## config.mk

```make
export PLATFORM = asap7
export DESIGN_NAME = alu_issue_seq_flat
export DESIGN_NICKNAME = d
export VERILOG_FILES = /design/src/rtl/alu_issue_seq_if.sv /design/src/rtl/alu_issue_seq.sv /design/src/flat_wrapper.sv
export SDC_FILE = /design/constraint.sdc
export NUM_CORES = 1
export LEC_CHECK = 0
export BUFFER_PORTS_ARGS = -buffer_cell BUFx2_ASAP7_75t_R
export CAP_MARGIN = 25
export CORE_MARGIN = 1.2
export CORE_UTILIZATION = 45
export CORNER = TC
export DETAILED_ROUTE_END_ITERATION = 16
export PLACE_DENSITY = 0.74
export SETUP_SLACK_MARGIN = 2.0
export SYNTH_ARGS = -nofsm -noshare
export SYNTH_HDL_FRONTEND = slang
export SYNTH_SLANG_ARGS = --single-unit
```

## constraint.sdc

```tcl
# times in ps, capacitances in fF
create_clock -name clk -period 432 [get_ports clk]
set_input_delay 86.4 -clock clk [delete_from_list [all_inputs] [get_ports clk]]
set_output_delay 86.4 -clock clk [all_outputs]
set_load 1 [all_outputs]
```

## src/rtl/alu_issue_seq_if.sv

```systemverilog
// Request, ALU-drive and response bundle for alu_issue_seq.
// The slave side is the sequencer and the master side is its environment.
interface alu_issue_seq_if #(
  parameter int DW = 8,
  parameter int CW = 4
);
  logic          req_valid;
  logic          req_ready;
  logic [DW-1:0] req_opa;
  logic [DW-1:0] req_opb;
  logic [CW-1:0] req_cmd;
  logic          req_mode;
  logic          req_cin;
  logic          req_split;
  logic [4:0]    req_gap;

  logic [DW-1:0] opa;
  logic [DW-1:0] opb;
  logic [CW-1:0] cmd;
  logic          mode;
  logic          cin;
  logic          ce;
  logic [1:0]    inp_valid;

  logic [DW+1:0] res;
  logic          cout;
  logic          oflow;
  logic          g;
  logic          e;
  logic          l;
  logic          err;

  logic          rsp_valid;
  logic          rsp_ready;
  logic [DW+1:0] rsp_res;
  logic [5:0]    rsp_flags;
  logic          rsp_tmo;

  modport slave (
    input  req_valid, req_opa, req_opb, req_cmd,
    input  req_mode, req_cin, req_split, req_gap,
    output req_ready,
    output opa, opb, cmd, mode, cin, ce, inp_valid,
    input  res, cout, oflow, g, e, l, err,
    output rsp_valid, rsp_res, rsp_flags, rsp_tmo,
    input  rsp_ready
  );

  modport master (
    output req_valid, req_opa, req_opb, req_cmd,
    output req_mode, req_cin, req_split, req_gap,
    input  req_ready,
    input  opa, opb, cmd, mode, cin, ce, inp_valid,
    output res, cout, oflow, g, e, l, err,
    input  rsp_valid, rsp_res, rsp_flags, rsp_tmo,
    output rsp_ready
  );
endinterface

```

## src/rtl/alu_issue_seq.sv

```systemverilog
// Issues one ALU transaction at a time, optionally with split operands,
// waits out the ALU latency and holds the captured result for the requester.
module alu_issue_seq #(
  parameter int DW  = 8,
  parameter int CW  = 4,
  parameter int TMO = 16
) (
  input  logic           clk,
  input  logic           rst_n,
  alu_issue_seq_if.slave s_bus
);

  localparam logic [2:0] S_IDLE  = 3'd0;
  localparam logic [2:0] S_ISSA  = 3'd1;
  localparam logic [2:0] S_GAP   = 3'd2;
  localparam logic [2:0] S_ISSB  = 3'd3;
  localparam logic [2:0] S_WAIT  = 3'd4;
  localparam logic [2:0] S_RESP  = 3'd5;

  localparam logic [5:0] TMO_W = 6'(TMO);

  logic [2:0]    r_state;
  logic [DW-1:0] r_opb;
  logic [DW-1:0] r_opa_o;
  logic [DW-1:0] r_opb_o;
  logic [CW-1:0] r_cmd;
  logic          r_mode;
  logic          r_cin;
  logic          r_split;
  logic [4:0]    r_gap;
  logic [4:0]    r_gcnt;
  logic [1:0]    r_wcnt;
  logic [DW+1:0] r_rsp_res;
  logic [5:0]    r_rsp_flags;
  logic          r_rsp_tmo;

  logic          w_long;
  logic [1:0]    w_wload;
  logic [DW+1:0] w_res_c;
  logic [5:0]    w_flags_c;

  // Undriven or unknown result bits are captured as 0
  function automatic logic f_clean(input logic b);
    case (b)
      1'b1:    f_clean = 1'b1;
      default: f_clean = 1'b0;
    endcase
  endfunction

  assign w_long  = r_mode &&
                   (r_cmd == CW'(9) || r_cmd == CW'(10));
  assign w_wload = w_long ? 2'd2 : 2'd1;

  always_comb begin
    w_res_c = '0;
    for (int i = 0; i < DW + 2; i++)
      w_res_c[i] = f_clean(s_bus.res[i]);
    w_flags_c = {f_clean(s_bus.cout),
                 f_clean(s_bus.oflow),
                 f_clean(s_bus.g),
                 f_clean(s_bus.e),
                 f_clean(s_bus.l),
                 f_clean(s_bus.err)};
  end

  always_ff @(posedge clk or negedge rst_n) begin
    if (!rst_n) begin
      r_state     <= S_IDLE;
      r_opb       <= '0;
      r_opa_o     <= '0;
      r_opb_o     <= '0;
      r_cmd       <= '0;
      r_mode      <= 1'b0;
      r_cin       <= 1'b0;
      r_split     <= 1'b0;
      r_gap       <= '0;
      r_gcnt      <= '0;
      r_wcnt      <= '0;
      r_rsp_res   <= '0;
      r_rsp_flags <= '0;
      r_rsp_tmo   <= 1'b0;
    end else begin
      unique case (r_state)
        S_IDLE: begin
          if (s_bus.req_valid) begin
            r_opb   <= s_bus.req_opb;
            r_opa_o <= s_bus.req_opa;
            if (!s_bus.req_split)
              r_opb_o <= s_bus.req_opb;
            r_cmd   <= s_bus.req_cmd;
            r_mode  <= s_bus.req_mode;
            r_cin   <= s_bus.req_cin;
            r_split <= s_bus.req_split;
            r_gap   <= s_bus.req_gap;
            r_state <= S_ISSA;
          end
        end
        S_ISSA: begin
          if (!r_split) begin
            r_wcnt  <= w_wload;
            r_state <= S_WAIT;
          end else if (r_gap == 5'd0) begin
            r_opb_o <= r_opb;
            r_state <= S_ISSB;
          end else begin
            r_gcnt  <= r_gap - 5'd1;
            r_state <= S_GAP;
          end
        end
        S_GAP: begin
          if (r_gcnt == 5'd0) begin
            r_opb_o <= r_opb;
            r_state <= S_ISSB;
          end else begin
            r_gcnt <= r_gcnt - 5'd1;
          end
        end
        S_ISSB: begin
          r_wcnt  <= w_wload;
          r_state <= S_WAIT;
        end
        S_WAIT: begin
          if (r_wcnt == 2'd0) begin
            r_rsp_res   <= w_res_c;
            r_rsp_flags <= w_flags_c;
            r_rsp_tmo   <= r_split &&
                           ({1'b0, r_gap} >= TMO_W);
            r_state     <= S_RESP;
          end else begin
            r_wcnt <= r_wcnt - 2'd1;
          end
        end
        S_RESP: begin
          if (s_bus.rsp_ready)
            r_state <= S_IDLE;
        end
        default: r_state <= S_IDLE;
      endcase
    end
  end

  assign s_bus.req_ready = (r_state == S_IDLE);
  assign s_bus.opa       = r_opa_o;
  assign s_bus.opb       = r_opb_o;
  assign s_bus.cmd       = r_cmd;
  assign s_bus.mode      = r_mode;
  assign s_bus.cin       = r_cin;
  assign s_bus.ce        = (r_state == S_ISSA) ||
                           (r_state == S_GAP)  ||
                           (r_state == S_ISSB) ||
                           (r_state == S_WAIT);
  assign s_bus.inp_valid =
    (r_state == S_ISSA) ? (r_split ? 2'b01 : 2'b11) :
    (r_state == S_ISSB) ? 2'b10 : 2'b00;
  assign s_bus.rsp_valid = (r_state == S_RESP);
  assign s_bus.rsp_res   = r_rsp_res;
  assign s_bus.rsp_flags = r_rsp_flags;
  assign s_bus.rsp_tmo   = r_rsp_tmo;

endmodule

```

## src/flat_wrapper.sv

```systemverilog
// flat-port wrapper written by rule: the top's interface ports become plain ports
module alu_issue_seq_flat 
#(
  parameter int DW  = 8,
  parameter int CW  = 4,
  parameter int TMO = 16
)
  (clk, rst_n, s_bus_req_valid, s_bus_req_opa, s_bus_req_opb, s_bus_req_cmd, s_bus_req_mode, s_bus_req_cin, s_bus_req_split, s_bus_req_gap, s_bus_req_ready, s_bus_opa, s_bus_opb, s_bus_cmd, s_bus_mode, s_bus_cin, s_bus_ce, s_bus_inp_valid, s_bus_res, s_bus_cout, s_bus_oflow, s_bus_g, s_bus_e, s_bus_l, s_bus_err, s_bus_rsp_valid, s_bus_rsp_res, s_bus_rsp_flags, s_bus_rsp_tmo, s_bus_rsp_ready);
  alu_issue_seq_if #(.DW(DW), .CW(CW)) s_bus_i ();
  input  logic clk;
  input  logic rst_n;
  input wire logic [$bits(s_bus_i.req_valid)-1:0] s_bus_req_valid;
  input wire logic [$bits(s_bus_i.req_opa)-1:0] s_bus_req_opa;
  input wire logic [$bits(s_bus_i.req_opb)-1:0] s_bus_req_opb;
  input wire logic [$bits(s_bus_i.req_cmd)-1:0] s_bus_req_cmd;
  input wire logic [$bits(s_bus_i.req_mode)-1:0] s_bus_req_mode;
  input wire logic [$bits(s_bus_i.req_cin)-1:0] s_bus_req_cin;
  input wire logic [$bits(s_bus_i.req_split)-1:0] s_bus_req_split;
  input wire logic [$bits(s_bus_i.req_gap)-1:0] s_bus_req_gap;
  output wire logic [$bits(s_bus_i.req_ready)-1:0] s_bus_req_ready;
  output wire logic [$bits(s_bus_i.opa)-1:0] s_bus_opa;
  output wire logic [$bits(s_bus_i.opb)-1:0] s_bus_opb;
  output wire logic [$bits(s_bus_i.cmd)-1:0] s_bus_cmd;
  output wire logic [$bits(s_bus_i.mode)-1:0] s_bus_mode;
  output wire logic [$bits(s_bus_i.cin)-1:0] s_bus_cin;
  output wire logic [$bits(s_bus_i.ce)-1:0] s_bus_ce;
  output wire logic [$bits(s_bus_i.inp_valid)-1:0] s_bus_inp_valid;
  input wire logic [$bits(s_bus_i.res)-1:0] s_bus_res;
  input wire logic [$bits(s_bus_i.cout)-1:0] s_bus_cout;
  input wire logic [$bits(s_bus_i.oflow)-1:0] s_bus_oflow;
  input wire logic [$bits(s_bus_i.g)-1:0] s_bus_g;
  input wire logic [$bits(s_bus_i.e)-1:0] s_bus_e;
  input wire logic [$bits(s_bus_i.l)-1:0] s_bus_l;
  input wire logic [$bits(s_bus_i.err)-1:0] s_bus_err;
  output wire logic [$bits(s_bus_i.rsp_valid)-1:0] s_bus_rsp_valid;
  output wire logic [$bits(s_bus_i.rsp_res)-1:0] s_bus_rsp_res;
  output wire logic [$bits(s_bus_i.rsp_flags)-1:0] s_bus_rsp_flags;
  output wire logic [$bits(s_bus_i.rsp_tmo)-1:0] s_bus_rsp_tmo;
  input wire logic [$bits(s_bus_i.rsp_ready)-1:0] s_bus_rsp_ready;
  assign s_bus_i.req_valid = s_bus_req_valid;
  assign s_bus_i.req_opa = s_bus_req_opa;
  assign s_bus_i.req_opb = s_bus_req_opb;
  assign s_bus_i.req_cmd = s_bus_req_cmd;
  assign s_bus_i.req_mode = s_bus_req_mode;
  assign s_bus_i.req_cin = s_bus_req_cin;
  assign s_bus_i.req_split = s_bus_req_split;
  assign s_bus_i.req_gap = s_bus_req_gap;
  assign s_bus_req_ready = s_bus_i.req_ready;
  assign s_bus_opa = s_bus_i.opa;
  assign s_bus_opb = s_bus_i.opb;
  assign s_bus_cmd = s_bus_i.cmd;
  assign s_bus_mode = s_bus_i.mode;
  assign s_bus_cin = s_bus_i.cin;
  assign s_bus_ce = s_bus_i.ce;
  assign s_bus_inp_valid = s_bus_i.inp_valid;
  assign s_bus_i.res = s_bus_res;
  assign s_bus_i.cout = s_bus_cout;
  assign s_bus_i.oflow = s_bus_oflow;
  assign s_bus_i.g = s_bus_g;
  assign s_bus_i.e = s_bus_e;
  assign s_bus_i.l = s_bus_l;
  assign s_bus_i.err = s_bus_err;
  assign s_bus_rsp_valid = s_bus_i.rsp_valid;
  assign s_bus_rsp_res = s_bus_i.rsp_res;
  assign s_bus_rsp_flags = s_bus_i.rsp_flags;
  assign s_bus_rsp_tmo = s_bus_i.rsp_tmo;
  assign s_bus_i.rsp_ready = s_bus_rsp_ready;
  alu_issue_seq #(.DW(DW), .CW(CW), .TMO(TMO)) u_core (.clk(clk), .rst_n(rst_n), .s_bus(s_bus_i));
endmodule
```

==> summary.md, run 1 <==
| Metric | Value |
|---|---|
| Status | completed |
| Chip width | between 10 and 15 µm |
| Register area share after synthesis | 0.502 |
| Fin util | 0.577 |
| Tmin final | between 300 and 400 ps |
| Nets | 530 |
| Register bit total from synthesis | 63 |
| Vias | approximately 3500 |
| CP Max Fanout | 16 |
| DRC viols | 0 |
| Clock share of power | 0.109 |
| Max Cap Violations | 0 |
| Mapped Area | roughly 48 µm² |
| LEAKAGE | between 30 and 40 nW |
| Peak VDD IR | a little under 4 mV |
| Post-route design area | roughly 59 µm² |
| R2R Setup Slk | about 87 ps |
| Crit path launch type | flop |
| Final setup violation count | 0 |
| Largest net degree at the start of global routing | 40 |
| Synth area leader | DFFASRHQNx1 |
| Cell variety after synth | 36 |
| WP data required | roughly 350 ps |
| Most frequent cells in the layout | BUFx2, DFFASRHQNx1, TIEHIx1 |
| DP Wirelength | approximately 710 µm |
| Worst Hold Depth | 2 |
| Share of post-route cells with drive strength above 1 | 0.306 |
| Hold Path Class | in2reg |
| Post CTS Setup Buffer Count | 0 |
| Core area | between 100 and 150 µm² |
| Slew margin rel. | 0.463 |
| Setup CP Type | reg2out |
| Seq pwr share | 0.392 |
| Die span in y | between 10 and 15 µm |
| Area grow syn2layout | 23.6% |
| Sw power | 338 µW |
| Fin. Hold Viols | 0 |
| Area occupied by multi-input gates | roughly 19 µm² |
| Crit path arrival time | 293 ps |
| Routed length per placed instance | 1.71 µm |
| GP Congestion | roughly 0.56 |
| RSZ-0062 raised after global routing | no |
| Crit. End Element | primary output |
| Cell Rows | 37 |
| Register area | around 24 µm² |
| Die ar. | about 160 µm² |
| Power share of the combinational group | 0.499 |
| Antenna Cells | 0 |
| Total track usage | 0.0744 |
| Total power per unit cell area | 15100 mW/mm² |
| Period utilization | 0.878 |
| Drt first pass iters | 4 |
| CTS H-tree lvls | 3 |
| Initial Utilization | 0.467 |
| Clock Latency Late Sink | 63 ps |
| Iter 0 DRT Violations | 88 |
| PostCTS Resize Cnt | 0 |
| Post-cts hold buffer count | 0 |
| Root buffer cell | BUFx2 |
| Fill count | approximately 540 |
| Clock Skew | roughly 6 ps |
| Antenna Violating Nets Remaining | 0 |
| Total power | a little under 900 µW |
| Routed WL | 956 µm |
| Net Sw Frac | 0.379 |
| Largest cells by area after synthesis | DFFASRHQNx1, AO21x1, NOR2x1 |
| P_int | ~550 µW |
| Total negative setup slack | 0 ps |
| Worst slew pin tran | 172 ps |
| I/O Buffers | 91 |
| Ys async rst share | 1.00 |
| Commonest non-fill, non-tap cell in the layout | BUFx2 |
| Synth Flop Type | DFFASRHQNx1 |
| Clock-pin slew on the worst setup and hold paths | 30 ps |
| Clock Path Buffers | 2 |
| Clk sinks | 63 |
| Vias in the first global route | around 3400 |
| Mapped Avg Cell Area | approximately 0.14 µm² |
| Synth Instances | 329 |
| Syn. warnings | 1 |
| DP Area | between 50 and 60 µm² |
| Vias per std cell | 6.29 |
| Gr ovfl total | 0 |
| Fmax | about 2.6 GHz |
| First-pass GRT wire length | 1560 µm |
| CTS buffer count | 9 |
| Post-synth top area share | 0.502 |
| # IOs | 92 |
| Count of pins over their slew limit | 0 |
| Reg2reg path depth | 5 |
| CTS tree | built |
## power groups by stage
| stage | combinational (mW) | clock [mW] | sequential [mW] |
|---|---|---|---|
| after floorplan | 0.365 | 0 | 0.344 |
| after global placement | 0.441 | 0 | 0.353 |
| after detailed placement | 0.447 | 0 | 0.355 |
| after CTS | 0.448 | 0.0984 | 0.350 |
| after global routing | 0.470 | 0.105 | 0.356 |
| final | 0.445 | 0.0971 | 0.350 |
## state kept, by name (all words and copies together), names as in the netlist
signal and count:
u_core.r_opb 8, u_core.s_bus.rsp_tmo 1, u_core.r_wcnt 2, u_core.r_split 1
u_core.s_bus.opa 8, u_core.s_bus.cmd 4, u_core.r_state 3, u_core.r_gcnt 5
u_core.s_bus.cin 1, u_core.s_bus.opb 8, u_core.s_bus.mode 1, u_core.s_bus.rsp_flags 6
u_core.s_bus.rsp_res 10, u_core.r_gap 5
## metrics by stage
step,hold slack (ps),instances,setup slack [ps]
floorplan,54.8,391,154
global placement,57.1,545,95.0
detailed placement,58.0,545,91.8
CTS,36.0,558,51.8
global route,29.9,558,37.8
finish,38.4,558,52.9
## final timing paths
kind,startpoint,endpoint
hold / removal,s_bus_res[0],u_core.s_bus.rsp_res[0]
setup reg to reg,u_core.r_state[0],u_core.r_gcnt[2]
min in group asynchronous,rst_n,u_core.r_opb[4]
hold reg to reg,u_core.s_bus.opb[6],u_core.s_bus.opb[6]
setup / recovery,u_core.r_state[0],s_bus_inp_valid[0]
max in group asynchronous,rst_n,u_core.s_bus.rsp_flags[1]
## Yosys cell counts (2+ instances only)
cell and number:
OA211x2 3, AO21x1 48, BUFx3 3, OR2x2 2, BUFx6f 6, BUFx2 4, NAND2x1 4, OR3x1 5
INVx2 2, AOI21x1 10, BUFx4f 3, OAI21x1 7, DFFASRHQNx1 63, AO32x1 2, INVx1 51, OA21x2 13
AND5x1 2, NOR2x1 46, OA31x2 2, AND3x1 17, AND4x1 3, NOR2x2 2, OR4x1 10, OR5x1 2
XNOR2x2 4, AND2x2 5
## cell families (layout without fill, tap and decap cells)
logic type	after synthesis	after routing	share of synthesized area
simple gates	102	102	0.202
compound gates	89	89	0.190
buf+inv	70	163	0.0922
flops	63	63	0.502
xor+xnor	4	4	0.0135
other cells	1	63	0.000919
## area by class of cell
cell class,instances,area share
clock inverters,1,0.00124
clock buffers,12,0.0183
tie cells,63,0.0468
repair buffers,97,0.124
multi-input cells,195,0.328
well taps,74,0.0367
flip-flops and latches,63,0.406
inverters,53,0.0399
## critical path: stages (launching register included)
cell and delay, ps:
DFFASRHQNx1 100, OR3x2 77, INVx1 25, BUFx2 24
## metal layers
layer  part of all wire  global-route usage  up-vias  wire length, µm
M1                    -                   -     1322                -
M2                 0.36               0.158     1861              347
M3                 0.47               0.139      244              448
M4                0.092              0.0286       81               88
M5                0.074              0.0430        2               71
M6                    0                   0        0                0
M7                    0                   0        -                0
Power figures use the tool's default switching activity.
==> run 2, diff against run 1 <==
Settings changed: REMOVE_ABC_BUFFERS set to 1.
==> run 2 against run 1 <==
Net effect: total power increased by 2.0%; global-route usage down 0.22 points; first-iteration DRC count is 36% higher; critical endpoint unchanged; largest cell class unchanged; largest power group unchanged.
==> summary.md, run 2 (same netlist as run 1, synthesis figures left out) <==
| Metric | Value |
|---|---|
| Iter 0 DRT Violations | 120 |
| Tmin final | about 380 ps |
| DP Worst Slack | just over 90 ps |
| Worst slew pin tran | approximately 180 ps |
| CTS tree | built |
| Antenna Violating Nets Remaining | 0 |
| Antenna Cells | 0 |
| I/O Buffers | 91 |
| Period utilization | 0.886 |
| Clock Skew | ~5.4 ps |
| Clk sinks | 63 |
| CP Cell Sequence | OR3x2 > INVx1 > BUFx2 |
| Post CTS Setup Buffer Count | 0 |
| Post-cts hold buffer count | 0 |
| Status | completed |
| Clock Path Buffers | 2 |
| Total track usage | 0.0722 |
| Clock Latency Late Sink | between 60 and 70 ps |
| PostCTS Resize Cnt | 0 |
| Routed WL | about 940 µm |
| Commonest non-fill, non-tap cell in the layout | BUFx2 |
| Setup CP Type | reg2out |
| GP Congestion | 0.557 |
| Largest register FFs | 10 |
| M4 routed WL | 75 µm |
| Post-route setup slack | approximately 50 ps |
| Vias per std cell | just over 6 |
| First-pass GRT wire length | about 1500 µm |
| Nets | between 500 and 600 |
| DRC viols | 0 |
| DP Wirelength | 702 µm |
| M2 wire length | 349 µm |
| Register area | approximately 24 µm² |
| Root buffer cell | BUFx2 |
| Total negative setup slack | 0 ps |
| Chip width | roughly 13 µm |
| WL M3 | between 400 and 500 µm |
| Crit. End Element | primary output |
| Area grow syn2layout | 24.2% |
| Cell Rows | 37 |
| Max stage delay on crit path | about 100 ps |
| Worst Path Buf+Inv | 2 |
| Count of pins over their slew limit | 0 |
| CTS buffer count | 9 |
| Vias | roughly 3500 |
| WP data required | about 350 ps |
| Die ar. | about 160 µm² |
| RSZ-0062 raised after global routing | no |
| Crit path launch type | flop |
| Die span in y | between 10 and 15 µm |
| Gr ovfl total | 0 |
| Final setup violation count | 0 |
| Peak VDD IR | 4.43 mV |
| Vias in the first global route | between 3000 and 4000 |
| Critical path's slowest cell | DFFASRHQNx1 |
| LEAKAGE | 37.3 nW |
| Share of post-route cells with drive strength above 1 | 0.307 |
| Initial Utilization | 0.467 |
| Largest net degree at the start of global routing | 53 |
| Crit path arrival time | approximately 300 ps |
| DP Area | around 58 µm² |
| Clock-pin slew on the worst setup and hold paths | between 30 and 40 ps |
| Fmax | between 2 and 3 GHz |
| Total power per unit cell area | between 15000 and 20000 mW/mm² |
| Number of instances in the placed design | 544 |
| # IOs | 92 |
| Non-Filler Instances | around 560 |
| Core area | about 100 µm² |
| Routed length per placed instance | ~1.7 µm |
| Hold Path Class | in2reg |
| Slew margin rel. | 0.450 |
| Max Cap Violations | 0 |
| Most frequent cells in the layout | BUFx2, DFFASRHQNx1, TIEHIx1 |
| Fill count | ~560 |
| CP Max Fanout | 16 |
| Area occupied by multi-input gates | approximately 19 µm² |
| CP top delay family | flip-flops |
| Drt first pass iters | 4 |
| Fin. Hold Viols | 0 |
| Post-route design area | slightly below 60 µm² |
| CTS H-tree lvls | 3 |
run 2: changes by cell type in the layout (fill, tap and decap cells not counted):
cell | previous run | this run
INVx5 | 0 | 1
BUFx10 | 0 | 3
BUFx8 | 2 | 0
BUFx3 | 4 | 3
INVx3 | 1 | 0
BUFx2 | 101 | 102
run 2: metal layers:
layer,share of wire,track usage
M2,0.37,0.157
M3,0.46,0.132
M4,0.080,0.0239
M5,0.091,0.0445
M6,0,0
M7,0,0
run 2: final timing paths:
check,endpoint,slack [ps],cells past startpoint,start
worst min-delay path,u_core.s_bus.rsp_flags[3],38,2,s_bus_g
worst min register to register,u_core.s_bus.opb[6],57,1,u_core.s_bus.opb[6]
max in group asynchronous,u_core.s_bus.mode,275,2,rst_n
worst max register to register,u_core.r_gcnt[2],86,5,u_core.r_state[0]
min in group asynchronous,u_core.s_bus.rsp_flags[2],48,1,rst_n
worst max-delay path,s_bus_inp_valid[0],49,3,u_core.r_state[0]
run 2: cell type report:
class,count,area share
clock buffer,14,0.0239
clock inverter,1,0.00173
inverter,53,0.0397
multi-input combinational,195,0.326
sequential,63,0.404
tap,74,0.0365
tie,63,0.0466
timing repair buffer,96,0.122
run 2: where the power goes:
part           internal (mW)  switching, mW
Sequential             0.279         0.0702
Combinational          0.234          0.209
Clock                 0.0556         0.0612
Total                  0.568          0.341
run 2: through the flow:
| step | total power, mW | utilization | hold slack (ps) |
|---|---|---|---|
| after floorplan | 0.682 | - | 54.8 |
| after global placement | 0.793 | 0.565 | 58.2 |
| after detailed placement | 0.799 | 0.565 | 58.7 |
| after CTS | 0.913 | 0.580 | 36.1 |
| after global routing | 0.946 | 0.580 | 30.6 |
| final | 0.909 | 0.580 | 37.9 |
==> run 3, diff against run 2 <==
Settings changed: CORE_MARGIN 1.2 to 0.75.
==> run 3 against run 2 <==
Net effect: clock power shrank 4%; utilization decreased by 0.43 points; clock skew increased by 0.45 ps; flip-flop and latch count unchanged; critical path depth up 1; critical endpoint unchanged; fmax decreased by 0.29%; combinational power hardly changed; highest routed layer unchanged; die area decreased by 14%; register-to-register slack hardly changed; sequential share of layout area grew 0.090 points.
==> summary.md, run 3 (same netlist as run 1, synthesis figures left out) <==
| Metric | Value |
|---|---|
| Period utilization | 0.888 |
| Gr ovfl total | 0 |
| Total track usage | 0.0836 |
| Routed length per placed instance | roughly 1.6 µm |
| Worst slew pin tran | 191 ps |
| DP Wirelength | 674 µm |
| Cell Rows | 37 |
| Reg-to-Reg Start | u_core.r_state[0] |
| Drt first pass iters | 4 |
| Tmin final | about 380 ps |
| Vias | 3435 |
| P_int | between 500 and 600 µW |
| # IOs | between 90 and 100 |
| Clk sinks | 63 |
| Share of post-route cells with drive strength above 1 | 0.307 |
| Commonest non-fill, non-tap cell in the layout | BUFx2 |
| Worst Setup EP | s_bus_inp_valid[0] |
| Post-route design area | around 60 µm² |
| Initial Utilization | 0.464 |
| Chip width | ~12 µm |
| Largest net degree at the start of global routing | 64 |
| Clock Skew | 5.84 ps |
| Fill count | roughly 570 |
| Net Sw Frac | 0.378 |
| Post CTS Setup Buffer Count | 0 |
| Max Cap Violations | 0 |
| First-pass GRT wire length | 1490 µm |
| Fin. Hold Viols | 0 |
| CTS H-tree lvls | 3 |
| Crit path launch type | flop |
| Setup crit start | u_core.r_state[2] |
| Worst reg2reg path endpoint | u_core.r_gcnt[2] |
| Total power per unit cell area | ~15000 mW/mm² |
| WP data required | between 300 and 400 ps |
| Final setup violation count | 0 |
| R2R Setup Slk | between 80 and 90 ps |
| Clock-pin slew on the worst setup and hold paths | 33 ps |
| Crit path arrival time | a little under 300 ps |
| Sw power | about 340 µW |
| Core area | 102 µm² |
| Antenna Cells | 0 |
| Count of pins over their slew limit | 0 |
| GP Congestion | slightly above 0.6 |
| Fmax | between 2 and 3 GHz |
| Reg2reg path depth | 5 |
| Antenna Violating Nets Remaining | 0 |
| Clock Latency Late Sink | ~60 ps |
| Crit. End Element | primary output |
| PostCTS Resize Cnt | 0 |
| Power share of the combinational group | 0.489 |
| Worst hold path startpoint | s_bus_res[7] |
| Slew margin rel. | 0.403 |
| Register area | between 20 and 25 µm² |
| CTS tree | built |
| Nets | approximately 530 |
| Total negative setup slack | 0 ps |
| DP Area | ~58 µm² |
| Largest register FFs | 10 |
| RSZ-0062 raised after global routing | no |
| Peak VDD IR | 4.74 mV |
| Clock Path Buffers | 2 |
| Die span in y | around 12 µm |
| Root buffer cell | BUFx2 |
| Setup CP Type | reg2out |
| Post-cts hold buffer count | 0 |
| Hold Path Class | in2reg |
| Area occupied by multi-input gates | 19.3 µm² |
| CTS buffer count | 9 |
| Total power | roughly 900 µW |
| CP Max Fanout | 16 |
| I/O Buffers | 91 |
| LEAKAGE | ~37 nW |
| Most frequent cells in the layout | BUFx2, DFFASRHQNx1, TIEHIx1 |
| Die ar. | about 140 µm² |
| Clock share of power | 0.123 |
| Seq pwr share | 0.387 |
| Iter 0 DRT Violations | 87 |
| Vias per std cell | 6.14 |
| Vias in the first global route | 3361 |
| DRC viols | 0 |
| Area grow syn2layout | 24.0% |
| Status | completed |
| Routed WL | around 920 µm |
==> run 3: worst min path at each step <==
stage | endpoint | slack (ps) | depth (start not counted)
after floorplan | u_core.s_bus.opb[6] | 55 | 1
after global placement | u_core.s_bus.opb[6] | 58 | 1
after detailed placement | u_core.s_bus.opb[6] | 59 | 1
after CTS | u_core.s_bus.opa[6] | 36 | 2
after global routing | u_core.s_bus.opa[0] | 31 | 2
final | u_core.s_bus.rsp_res[7] | 38 | 2
==> run 3: cell type report <==
type,instances,area share
sequential,63,0.405
tie,63,0.0467
clock buffer,13,0.0217
timing repair buffer,96,0.121
inverter,53,0.0398
multi-input combinational,195,0.327
clock inverter,2,0.00272
tap,74,0.0366
==> run 3: per-layer routing <==
| metal | share of wire | wire [µm] | GRT usage |
|---|---|---|---|
| M2 | 0.36 | 330 | 0.186 |
| M3 | 0.47 | 429 | 0.159 |
| M4 | 0.094 | 86 | 0.0276 |
| M5 | 0.075 | 69 | 0.0425 |
| M6 | 0 | 0 | 0 |
| M7 | 0 | 0 | 0 |
==> run 3: power groups by stage <==
| stage | combinational (mW) | sequential [mW] | clock, mW |
|---|---|---|---|
| after global routing | 0.467 | 0.356 | 0.119 |
| after floorplan | 0.330 | 0.352 | 0 |
| after detailed placement | 0.443 | 0.356 | 0 |
| after CTS | 0.445 | 0.351 | 0.113 |
| after global placement | 0.437 | 0.355 | 0 |
| final | 0.443 | 0.351 | 0.112 |
==> run 3: stage by stage <==
step	setup WS, ps	std cells	hold WS (ps)	util
final	48.2	559	38.3	0.576
after global routing	31.5	559	30.7	0.576
after CTS	45.8	559	35.6	0.576
after detailed placement	88.8	544	59.3	0.562
after global placement	96.8	544	57.6	0.562
after floorplan	74.2	374	54.8	-
==> run 3: worst max-delay path, cell delays in order, from the launching register on <==
cell         delay [ps]
DFFASRHQNx1          89
INVx2                29
OR3x2                68
INVx1                24
BUFx2                24
